**config.mk**
```make
export PLATFORM = asap7
export DESIGN_NAME = dmem_arbiter
export DESIGN_NICKNAME = d
export VERILOG_FILES = /design/src/rtl/dmem_arbiter.sv
export SDC_FILE = /design/constraint.sdc
export NUM_CORES = 1
export LEC_CHECK = 0
export BUFFER_PORTS_ARGS = -buffer_cell BUFx2_ASAP7_75t_R
export CELL_PAD_IN_SITES_DETAIL_PLACEMENT = 0
export CELL_PAD_IN_SITES_GLOBAL_PLACEMENT = 1
export CORE_UTILIZATION = 25
export CORNER = TC
export DETAILED_ROUTE_END_ITERATION = 6
export PLACE_DENSITY = 0.95
export SYNTH_ARGS = -nofsm -noshare
export SYNTH_HDL_FRONTEND = slang
export SYNTH_SLANG_ARGS = --single-unit
```
**constraint.sdc**
```tcl
# times in ps, capacitances in fF
create_clock -name clock -period 310 [get_ports clock]
set_input_delay 15.5 -clock clock [delete_from_list [all_inputs] [get_ports clock]]
set_output_delay 15.5 -clock clock [all_outputs]
set_load 0.5 [all_outputs]
```
**src/rtl/dmem_arbiter.sv**
```systemverilog
// rtl/dmem_arbiter.sv - two-requester arbiter for a single-port data RAM
//
// Arbitrates one RAM port between a CPU (read/write) and a video fetcher
// (read-only). Grants are combinational; read data returns one cycle after
// the grant and is steered by a registered owner tag.
//
// Optional feature: define DMEM_ARB_STARVE_GUARD_EN to enable the video
// starvation guard. This forces a video grant after STARVE_MAX consecutive
// denied video-request cycles. Without it, the CPU has strict priority.
//
// Ports:
//   clock, reset               - single clock, synchronous active-high reset
//   cpu_req/we/addr/wdata      - CPU request
//   cpu_gnt, cpu_stall         - CPU accepted / CPU held off this cycle
//   cpu_rdata, cpu_rvalid      - CPU read response
//   vid_req, vid_addr          - video read request
//   vid_gnt                    - video accepted this cycle
//   vid_rdata, vid_rvalid      - video read response
//   mem_wEn, mem_addr,
//   mem_dataIn, mem_dataOut    - RAM port (read data registered, 1-cycle latency)
module dmem_arbiter #(
  parameter int ADDR_W     = 12,
  parameter int DATA_W     = 32,
  parameter int STARVE_MAX = 4
) (
  input  logic              clock,
  input  logic              reset,
  input  logic              cpu_req,
  input  logic              cpu_we,
  input  logic [ADDR_W-1:0] cpu_addr,
  input  logic [DATA_W-1:0] cpu_wdata,
  output logic              cpu_gnt,
  output logic              cpu_stall,
  output logic [DATA_W-1:0] cpu_rdata,
  output logic              cpu_rvalid,
  input  logic              vid_req,
  input  logic [ADDR_W-1:0] vid_addr,
  output logic              vid_gnt,
  output logic [DATA_W-1:0] vid_rdata,
  output logic              vid_rvalid,
  output logic              mem_wEn,
  output logic [ADDR_W-1:0] mem_addr,
  output logic [DATA_W-1:0] mem_dataIn,
  input  logic [DATA_W-1:0] mem_dataOut
);

  typedef enum logic [1:0] {
    IDLE   = 2'd0,
    CPU_RD = 2'd1,
    VID_RD = 2'd2
  } state_t;

  state_t            state_q;
  state_t            state_d;
  logic [ADDR_W-1:0] addr_q;
  logic              vid_prio;

  if (STARVE_MAX < 1) begin : g_bad_starve_max
    $error("STARVE_MAX must be at least 1");
  end

`ifdef DMEM_ARB_STARVE_GUARD_EN
  localparam int CNT_W = $clog2(STARVE_MAX + 1);

  logic [CNT_W-1:0] starve_cnt;

  // Video overrides the CPU only once it has been refused STARVE_MAX times.
  assign vid_prio = (starve_cnt == CNT_W'(STARVE_MAX));

  always_ff @(posedge clock) begin
    if (reset) begin
      starve_cnt <= '0;
    end else if (vid_gnt) begin
      starve_cnt <= '0;
    end else if (vid_req && !vid_prio) begin
      starve_cnt <= starve_cnt + 1'b1;
    end
  end
`else
  assign vid_prio = 1'b0;
`endif

  // Grant selection and next owner tag. Grants are suppressed during reset
  // so no access (and hence no read response) can start while it is held.
  always_comb begin
    cpu_gnt = 1'b0;
    vid_gnt = 1'b0;
    state_d = IDLE;
    if (!reset) begin
      if (cpu_req && !(vid_req && vid_prio)) begin
        cpu_gnt = 1'b1;
      end else if (vid_req) begin
        vid_gnt = 1'b1;
      end
    end
    if (cpu_gnt && !cpu_we) begin
      state_d = CPU_RD;
    end else if (vid_gnt) begin
      state_d = VID_RD;
    end
  end

  always_ff @(posedge clock) begin
    if (reset) begin
      state_q <= IDLE;
      addr_q  <= '0;
    end else begin
      state_q <= state_d;
      addr_q  <= mem_addr;
    end
  end

  // With no grant the RAM address holds, avoiding needless address toggles.
  assign mem_addr   = cpu_gnt ? cpu_addr : (vid_gnt ? vid_addr : addr_q);
  assign mem_wEn    = cpu_gnt & cpu_we;
  assign mem_dataIn = cpu_wdata;
  assign cpu_stall  = cpu_req & ~cpu_gnt;

  // Both consumers see the RAM output; only the strobes are steered.
  assign cpu_rdata  = mem_dataOut;
  assign vid_rdata  = mem_dataOut;
  assign cpu_rvalid = (state_q == CPU_RD);
  assign vid_rvalid = (state_q == VID_RD);

endmodule

```
# After elaboration in Yosys (flattened, before gate mapping)
# Cells that the tools add are included.
# word_totals
ff_bits,14
inputBits,93
elab_cells,20
output_inout_bits,114
# classes
n_bitwise,3
n_eq_ne,2
n_mux,9
reduce_logical,3
# op_table
op,count
two-way mux 12 bit,2
two-way mux 1 bit,6
AND 1 bit,2
== test 2 x 1 -> 1 bit (second input constant),1
== test 2 bit (second input constant),1
two-way mux 2 bit,1
OR reduction 2 bit,1
logical AND 1 bit,1
zero test 1 bit,1
NOT 1 bit,1

# Depth between registers and ports, before layout
# Gate-level depths: netlist (run 1).
# depth
ltp_word,5
mapped_depth,5
ltp_nobuf,3

# Least setup slack after synthesis (run 1)
# OpenSTA, ideal clock, no wires.
# synth_timing
path_type,input to output
from,input port reset
to,output port mem_addr[10]
path_slack_ps,173.4
path_stages,5
t_required_ps,294.5
arrival_time_ps,121.1
n_path_buf,2
path_cell_list,BUFx3 -> INVx3 -> OA21x2 -> BUFx6f -> OAI22x1
# synth_via
elab_chain_cells,3
elab_cells_between_ends,4
classes_between,mux: 4
# synth_lines
element,line_no,rtl
"start, declared",27,"input logic reset,"
two-way mux 1 bit,89,if (!reset) begin
two-way mux 12 bit,114,assign mem_addr = cpu_gnt ? cpu_addr : (vid_gnt ? vid_addr : addr_q);
two-way mux 12 bit (*),114,
"end, declared",42,"output logic [ADDR_W-1:0] mem_addr,"
# Every way passes the cells marked *; elsewhere a longest branch is shown, timed or not.

# Final worst setup path (run 1)
# layout_timing
from,input port cpu_req
to,output port mem_addr[2]
# layout_via
elab_chain_cells,4
elab_cells_between_ends,6
classes_between,mux: 6
# layout_lines
element,line_no,rtl
"start, declared",28,"input logic cpu_req,"
two-way mux 1 bit,90,if (cpu_req && !(vid_req && vid_prio)) begin
two-way mux 1 bit,89,
two-way mux 12 bit,114,
two-way mux 12 bit (*),114,
# Marked as above.

==> results of run 1 <==
cell families (layout without fill, tap and decap cells):
| group | count (synthesis) | count (layout) | share of synthesized area |
|---|---|---|---|
| and+or+nand+nor | 32 | 32 | 0.124 |
| DFF | 14 | 14 | 0.180 |
| buffers and inverters | 125 | 81 | 0.405 |
| AOI/OAI and AO/OA | 49 | 49 | 0.291 |
cell usage after synthesis, drive strengths merged:
cell	instances	area [sq um]
BUF	109	8.43
NAND2	24	2.10
INV	16	0.744
DFFHQN	14	4.08
OA21	13	1.33
AOI211	12	2.10
OA211	12	1.40
OAI22	12	1.75
AND3	4	0.350
AND2	3	0.262
NOR2	1	0.0875
where the power goes:
part           leakage (nW)  internal (mW)  total (mW)  switching (mW)
sequential             3.18         0.0567      0.0592         0.00248
combinational          11.3         0.0254      0.0489          0.0235
clock                 0.205         0.0101      0.0280          0.0179
flip-flops by register name, indices dropped and copies added (netlist names):
| name | count |
|---|---|
| state_q | 2 |
| addr_q | 12 |
layout make-up:
type | instances | area [sq um]
inverter | 16 | 0.744
multi-input combinational | 81 | 9.37
clock buffer | 3 | 0.219
sequential | 14 | 4.08
tap | 68 | 1.98
timing repair buffer | 62 | 4.56
fill | 403 | 65.8
metrics by stage:
stage | hold slack [ps] | setup slack [ps] | cell area [sq um]
after floorplan | 23.5 | 173 | 22.6
after global placement | 31.0 | 92.5 | 19.8
after detailed placement | 31.0 | 88.4 | 19.8
after CTS | 0.716 | 88.6 | 21.0
after global routing | 0.152 | 80.3 | 21.0
final | 0.0765 | 91.2 | 21.0
worst max-delay path by stage:
stage | slack, ps | end | depth (start not counted) | start
global route | 80 | mem_addr[2] | 6 | cpu_req
CTS | 89 | mem_addr[11] | 6 | cpu_req
finish | 91 | mem_addr[2] | 6 | cpu_req
floorplan | 173 | mem_addr[10] | 5 | reset
global placement | 92 | mem_addr[11] | 6 | cpu_req
detailed placement | 88 | mem_addr[11] | 6 | cpu_req
worst max-delay path, stage by stage:
cell and delay (ps):
BUFx2_ASAP7_75t_R 42, BUFx3_ASAP7_75t_R 57, NAND2x1_ASAP7_75t_R 23, OA21x2_ASAP7_75t_R 25, OAI22x1_ASAP7_75t_R 12, BUFx2_ASAP7_75t_R 24
what timing repair did:
action | 4_1_cts | 5_1_grt
endpoints found under the hold margin | 13 | 0
hold buffers | 13 | 0
setup endpoints to repair | 0 | 0
gates resized for setup | 0 | 0
per-layer routing:
| layer | wire length, um | share of wire | global-route usage |
|---|---|---|---|
| M7 | 0 | 0 | 0 |
| M6 | 5 | 0.012 | 0.00804 |
| M5 | 43 | 0.10 | 0.0266 |
| M4 | 36 | 0.086 | 0.0126 |
| M3 | 178 | 0.42 | 0.0688 |
| M2 | 155 | 0.37 | 0.0763 |
==> out/metrics.csv, run 1 <==
metric,value,unit
result of the run,finished clean,
synth-to-layout area growth,-7.34,%
cell area after synthesis,22.6,sq um
final WL,420,um
count of pins on the block boundary,207,
worst slew margin relative to its limit,0.693,
weighted congestion at the end of routability-driven global placement,0.493,
power density relative to cell area,6490,nW/um^2
DRC Markers,0,
overall die area,133,sq um
Cell variety after synth,17,
required time at the worst-slack endpoint,295,ps
Final HPWL DP,322,um
Floorplan Core Area,86.8,sq um
routed length per placed instance,1.72,um
RSZ-0062 raised after global routing,false,
number of instances in the synthesized netlist,220,
maximum number of pins on one net before global-route repair,26,
deepest level of the CTS H-tree,1,
share of the yosys chip area belonging to registers,0.180,
effective utilization at floorplan,0.261,
clock tree buffer depth,2,
Tightest Pin Transition,98.3,ps
number of search-and-repair iterations in the first detailed-routing pass,2,
starting DRC count in detailed routing,19,
accumulated negative setup slack,0,ps
Final Critical Period,219,ps
total clock buffers created by CTS,3,
kind of critical path,primary input to output pin,
number of max-cap violations,0,
Final Cycle Share,0.706,
CTS root buf,BUFx2_ASAP7_75t_R,
Global Route Usage Sum,0.0382,
"leading cell types in the layout, fill and taps excluded","62 x BUFx2_ASAP7_75t_R, 24 x NAND2x1_ASAP7_75t_R, 14 x INVx1_ASAP7_75t_R, 14 x DFFHQNx1_ASAP7_75t_R, 13 x OA21x2_ASAP7_75t_R",
worst-case hold path end point,state_q[0],
Finish-stage setup viols,0,
worst-case vdd ir drop,1.13,mV
chip width,11.5,um
R2R depth,2,
cell count of the worst hold path,3,
utilization of the core after routing,0.242,
overall power of the completed layout,0.136,mW
Seq cells post-synth,14,
clock latency on the worst-skew pair,42,ps
share of post-route cells with drive strength above 1,0.540,
global-route wire length before repair,654,um
ant diodes,0,
worst reg2reg endpoint,addr_q[9],
DIE HEIGHT,11.5,um
number of nets at the end of the flow,271,
number of clock sinks,14,
Post-Syn Area per Cell,0.103,sq um
Crit path arrival time,203,ps
clock-pin transition on the worst setup and hold timing paths,26,ps
number of global-route vias before repair,1450,
Post-CTS Repair Setup Buffers,0,
TritonCTS clock tree,built,
synthesized netlist net count,313,
Fmax achieved,4.57,GHz
critical path peak fanout,22,
count of input and output buffers,46,
"Hold Vio Cnt, Final",0,
Vias/cell,6.06,
remaining antenna violation count after routing,0,
most common library cell in the layout ignoring fill and taps,BUFx2_ASAP7_75t_R,
total via count after detailed routing,1479,
total overflow reported by the global router,0,
total number of placement rows,34,
flop-to-flop setup slack,187,ps
count of placed standard cells including taps,228,
Post-Route Skew,0,ps
critical path launch point type,primary input,
Lkg Pwr,14.7,nW
FF-to-FF Start,addr_q[9],
path category of the worst min-delay check,primary input to register,
"Warnings, synthesis",1,
count of final max-slew check failures,0,
final standard cell count with taps included and fillers excluded,244,
category of the worst setup path capture point,output pin,
hold path start,reset,
(Power assumes the default switching activity.)
==> inputs of run 2 (changes only) <==
Settings changed: CORE_UTILIZATION 25 to 21, PLACE_DENSITY 0.95 to 0.86.
Clock period 310 ps to 190 ps, I/O delays scaled along.
==> out/metrics.csv, run 2 (synthesis gave the netlist of run 1 again) <==
metric,value,unit
critical path peak fanout,12,
most common library cell in the layout ignoring fill and taps,BUFx2_ASAP7_75t_R,
routed length per placed instance,1.70,um
worst-case vdd ir drop,1.60,mV
effective utilization at floorplan,0.214,
worst reg2reg endpoint,addr_q[3],
RSZ-0062 raised after global routing,false,
timing startpoint of the critical path,reset,
chip width,12.4,um
final WL,441,um
Final Critical Period,179,ps
worst slew margin relative to its limit,0.690,
FF-to-FF Start,addr_q[3],
CTS root buf,BUFx2_ASAP7_75t_R,
flop-to-flop setup slack,48,ps
Final Cycle Share,0.942,
overall die area,153,sq um
DIE HEIGHT,12.4,um
count of final max-slew check failures,0,
Final HPWL DP,327,um
Regs by FF count,"addr_q x12, state_q x2",
Lkg Pwr,15.7,nW
Floorplan Core Area,106,sq um
TritonCTS clock tree,built,
maximum number of pins on one net before global-route repair,26,
Vias/cell,5.79,
number of max-cap violations,0,
post-route cell area,22.0,sq um
Post-Route Skew,0,ps
ant diodes,0,
Finish-stage setup viols,0,
total clock buffers created by CTS,3,
clock tree buffer depth,2,
kind of critical path,primary input to output pin,
DRC Markers,0,
number of global-route vias before repair,1484,
Post-CTS Repair Setup Buffers,0,
R2R depth,3,
Global Route Usage Sum,0.0347,
total number of placement rows,38,
overall power of the completed layout,0.228,mW
path category of the worst min-delay check,primary input to register,
worst path setup slack after routing,11.1,ps
clock-pin transition on the worst setup and hold timing paths,29,ps
required time at the worst-slack endpoint,181,ps
final standard cell count with taps included and fillers excluded,259,
Crit path arrival time,169,ps
result of the run,finished clean,
Setup crit end,mem_addr[6],
number of search-and-repair iterations in the first detailed-routing pass,2,
remaining antenna violation count after routing,0,
synth-to-layout area growth,-2.90,%
largest reg by FF count,addr_q,
share of post-route cells with drive strength above 1,0.557,
total via count after detailed routing,1499,
category of the worst setup path capture point,output pin,
deepest level of the CTS H-tree,1,
clock latency on the worst-skew pair,44,ps
count of hold buffers inserted by post-cts repair,18,
utilization of the core after routing,0.208,
worst setup timing slack at the placement stage,17.2,ps
number of flip-flops in the largest register,12,
Tightest Pin Transition,99.2,ps
power density relative to cell area,10400,nW/um^2
Fmax achieved,5.59,GHz
global-route wire length before repair,666,um
"Hold Vio Cnt, Final",0,
critical path launch point type,primary input,
hold path start,cpu_addr[9],
starting DRC count in detailed routing,17,
final-layout worst hold slack,4.66,ps
weighted congestion at the end of routability-driven global placement,0.507,
number of nets at the end of the flow,278,
post-place instance area,20.4,sq um
count of input and output buffers,46,
"leading cell types in the layout, fill and taps excluded","67 x BUFx2_ASAP7_75t_R, 24 x NAND2x1_ASAP7_75t_R, 14 x INVx1_ASAP7_75t_R, 14 x DFFHQNx1_ASAP7_75t_R, 13 x OA21x2_ASAP7_75t_R",
count of pins on the block boundary,207,
accumulated negative setup slack,0,ps
count of placed standard cells including taps,238,
total overflow reported by the global router,0,
number of clock sinks,14,
number of instances resized during post-cts repair,0,
## run 2: cell count changes in the layout (fill, tap and decap cells not counted), sizes merged
cell / change
BUF: +7
## run 2: where the power goes
| group | internal (mW) | leakage (nW) | switching (mW) |
|---|---|---|---|
| Clock | 0.0165 | 0.205 | 0.0303 |
| Sequential | 0.0925 | 3.18 | 0.00409 |
| Combinational | 0.0450 | 12.3 | 0.0394 |
| Total | 0.154 | 15.7 | 0.0738 |
## run 2: worst min-delay path by stage
stage,endpoint,cells past startpoint,slack [ps]
finish,addr_q[9],4,5
global route,addr_q[0],4,4
CTS,addr_q[0],4,4
floorplan,state_q[0],2,17
global placement,mem_dataIn[0],0,19
detailed placement,mem_dataIn[0],0,19
## run 2: worst max-delay path: stages
cell                 delay [ps]
BUFx2_ASAP7_75t_R            15
BUFx2_ASAP7_75t_R            22
INVx3_ASAP7_75t_R            13
OA21x2_ASAP7_75t_R           58
OAI22x1_ASAP7_75t_R          23
BUFx2_ASAP7_75t_R            24
## run 2: routing by layer
metal	wire [um]	share of wire	track usage	vias to the layer above
M7	0	0	0	-
M6	6	0.014	0.00874	0
M5	46	0.10	0.0242	31
M4	33	0.075	0.00868	125
M3	203	0.46	0.0670	93
M2	152	0.34	0.0656	700
M1	-	-	-	550
## run 2: cell type report
class / count / area, sq um
Timing Repair Buffer: 69 / 5.34
Multi-Input combinational cell: 81 / 9.37
Inverter: 16 / 0.744
Fill cell: 479 / 83.8
Clock buffer: 3 / 0.219
Sequential cell: 14 / 4.08
Tap cell: 76 / 2.22
==> inputs of run 3 (changes only) <==
Settings changed: CELL_PAD_IN_SITES_DETAIL_PLACEMENT 0 to 1, CELL_PAD_IN_SITES_GLOBAL_PLACEMENT 1 to 2, CORE_UTILIZATION 21 to 15, PLACE_DENSITY 0.86 to 0.85.
==> out/metrics.csv, run 3 (synthesis gave the netlist of run 1 again) <==
metric,value,unit
register share of total power,0.375,
Crit path arrival time,162,ps
path category of the worst min-delay check,primary input to register,
Floorplan Core Area,148,sq um
starting DRC count in detailed routing,19,
result of the run,finished clean,
Regs by FF count,"addr_q x12, state_q x2",
reported net switching power,0.0789,mW
deepest level of the CTS H-tree,1,
Fmax achieved,5.83,GHz
number of search-and-repair iterations in the first detailed-routing pass,3,
utilization of the core after routing,0.158,
number of max-cap violations,0,
number of flip-flops in the largest register,12,
accumulated negative setup slack,0,ps
"leading cell types in the layout, fill and taps excluded","69 x BUFx2_ASAP7_75t_R, 24 x NAND2x1_ASAP7_75t_R, 14 x INVx1_ASAP7_75t_R, 14 x DFFHQNx1_ASAP7_75t_R, 13 x OA21x2_ASAP7_75t_R",
Final Cycle Share,0.902,
FF+latch area,4.08,sq um
remaining antenna violation count after routing,0,
total number of placement rows,45,
Tightest Pin Transition,103,ps
CTS root buf,BUFx4_ASAP7_75t_R,
effective utilization at floorplan,0.153,
clock tree buffer depth,2,
total clock buffers created by CTS,3,
Routed M4 length,44,um
Post-Route Skew,0,ps
switching part of the total power,0.305,
total overflow reported by the global router,0,
count of pins on the block boundary,207,
clock-pin transition on the worst setup and hold timing paths,20,ps
RSZ-0062 raised after global routing,false,
DRC Markers,0,
critical path peak fanout,25,
number of instances resized during post-cts repair,0,
kind of critical path,primary input to output pin,
number of global-route vias before repair,1586,
final WL,526,um
largest reg by FF count,addr_q,
synth-to-layout area growth,3.22,%
Final Critical Period,171,ps
total via count after detailed routing,1583,
Final HPWL DP,398,um
overall die area,204,sq um
final standard cell count with taps included and fillers excluded,283,
Lkg Pwr,16.8,nW
filler cell count in the final layout,689,
most common library cell in the layout ignoring fill and taps,BUFx2_ASAP7_75t_R,
clock latency on the worst-skew pair,51,ps
share of post-route cells with drive strength above 1,0.580,
clock group share of total power,0.277,
worst slew margin relative to its limit,0.677,
number of clock sinks,14,
critical path launch point type,primary input,
Vias/cell,5.59,
M3 routed wirelength,228,um
count of placed standard cells including taps,252,
category of the worst setup path capture point,output pin,
"Hold Vio Cnt, Final",0,
Global Route Usage Sum,0.0311,
ant diodes,0,
maximum number of pins on one net before global-route repair,26,
routed length per placed instance,1.86,um
TritonCTS clock tree,built,
weighted congestion at the end of routability-driven global placement,0.502,
required time at the worst-slack endpoint,181,ps
multi-input gate area in the final layout,9.37,sq um
chip width,14.3,um
number of nets at the end of the flow,287,
Gate power share,0.348,
DIE HEIGHT,14.3,um
count of input and output buffers,46,
internal cell power,0.180,mW
count of final max-slew check failures,0,
global-route wire length before repair,778,um
routed length on M2,192,um
Finish-stage setup viols,0,
power density relative to cell area,11100,nW/um^2
worst-case vdd ir drop,1.51,mV
## run 3: power by group through the flow
stage                     clock network [mW]  registers (mW)  logic, mW
after floorplan                            0          0.0995     0.0871
after global placement                     0           0.100     0.0790
after detailed placement                   0           0.100     0.0803
after CTS                             0.0758          0.0968     0.0881
after global routing                  0.0790          0.0971     0.0954
final                                 0.0715          0.0970     0.0900
## run 3: repair_timing
action | in CTS | in global routing
hold buffers | 22 | 1
hold endpoints to repair | 14 | 1
setup endpoints to repair | 0 | 3
setup buffers | 0 | 4
## run 3: layer usage
metal | GRT usage | up-vias | share of wire
M1 | - | 569 | -
M2 | 0.0564 | 754 | 0.37
M3 | 0.0564 | 98 | 0.43
M4 | 0.0122 | 137 | 0.084
M5 | 0.0269 | 25 | 0.11
M6 | 0.00343 | 0 | 0.0038
M7 | 0 | - | 0
## run 3: final timing paths
check              startpoint         end  slack (ps)  depth (start not counted)
setup / recovery        reset   cpu_stall          19                          5
hold / removal    cpu_addr[3]   addr_q[3]           1                          4
setup reg to reg   addr_q[10]  addr_q[10]          50                          3
hold reg to reg     addr_q[9]   addr_q[9]          80                          2
## run 3: final cells by class
cell class | instances | share of cell area
Multi-Input combinational cell | 81 | 0.401
Timing Repair Buffer | 78 | 0.262
Sequential cell | 14 | 0.175
Tap cell | 90 | 0.112
Inverter | 16 | 0.0318
Clock buffer | 4 | 0.0181
## run 3: critical path, stage by stage
cell and delay, ps:
BUFx2_ASAP7_75t_R 15, BUFx2_ASAP7_75t_R 22, BUFx3_ASAP7_75t_R 49, AND2x2_ASAP7_75t_R 40
BUFx2_ASAP7_75t_R 18
## run 3: stage by stage
step	hold WS, ps	power, mW	worst slack (ps)	cell area, sq um
after global routing	0.515	0.272	13.1	23.4
after global placement	19.0	0.179	21.5	20.8
after detailed placement	19.0	0.180	19.9	20.8
after floorplan	17.5	0.187	61.1	22.6
final	1.21	0.258	18.6	23.4
after CTS	0.0269	0.261	4.40	22.8
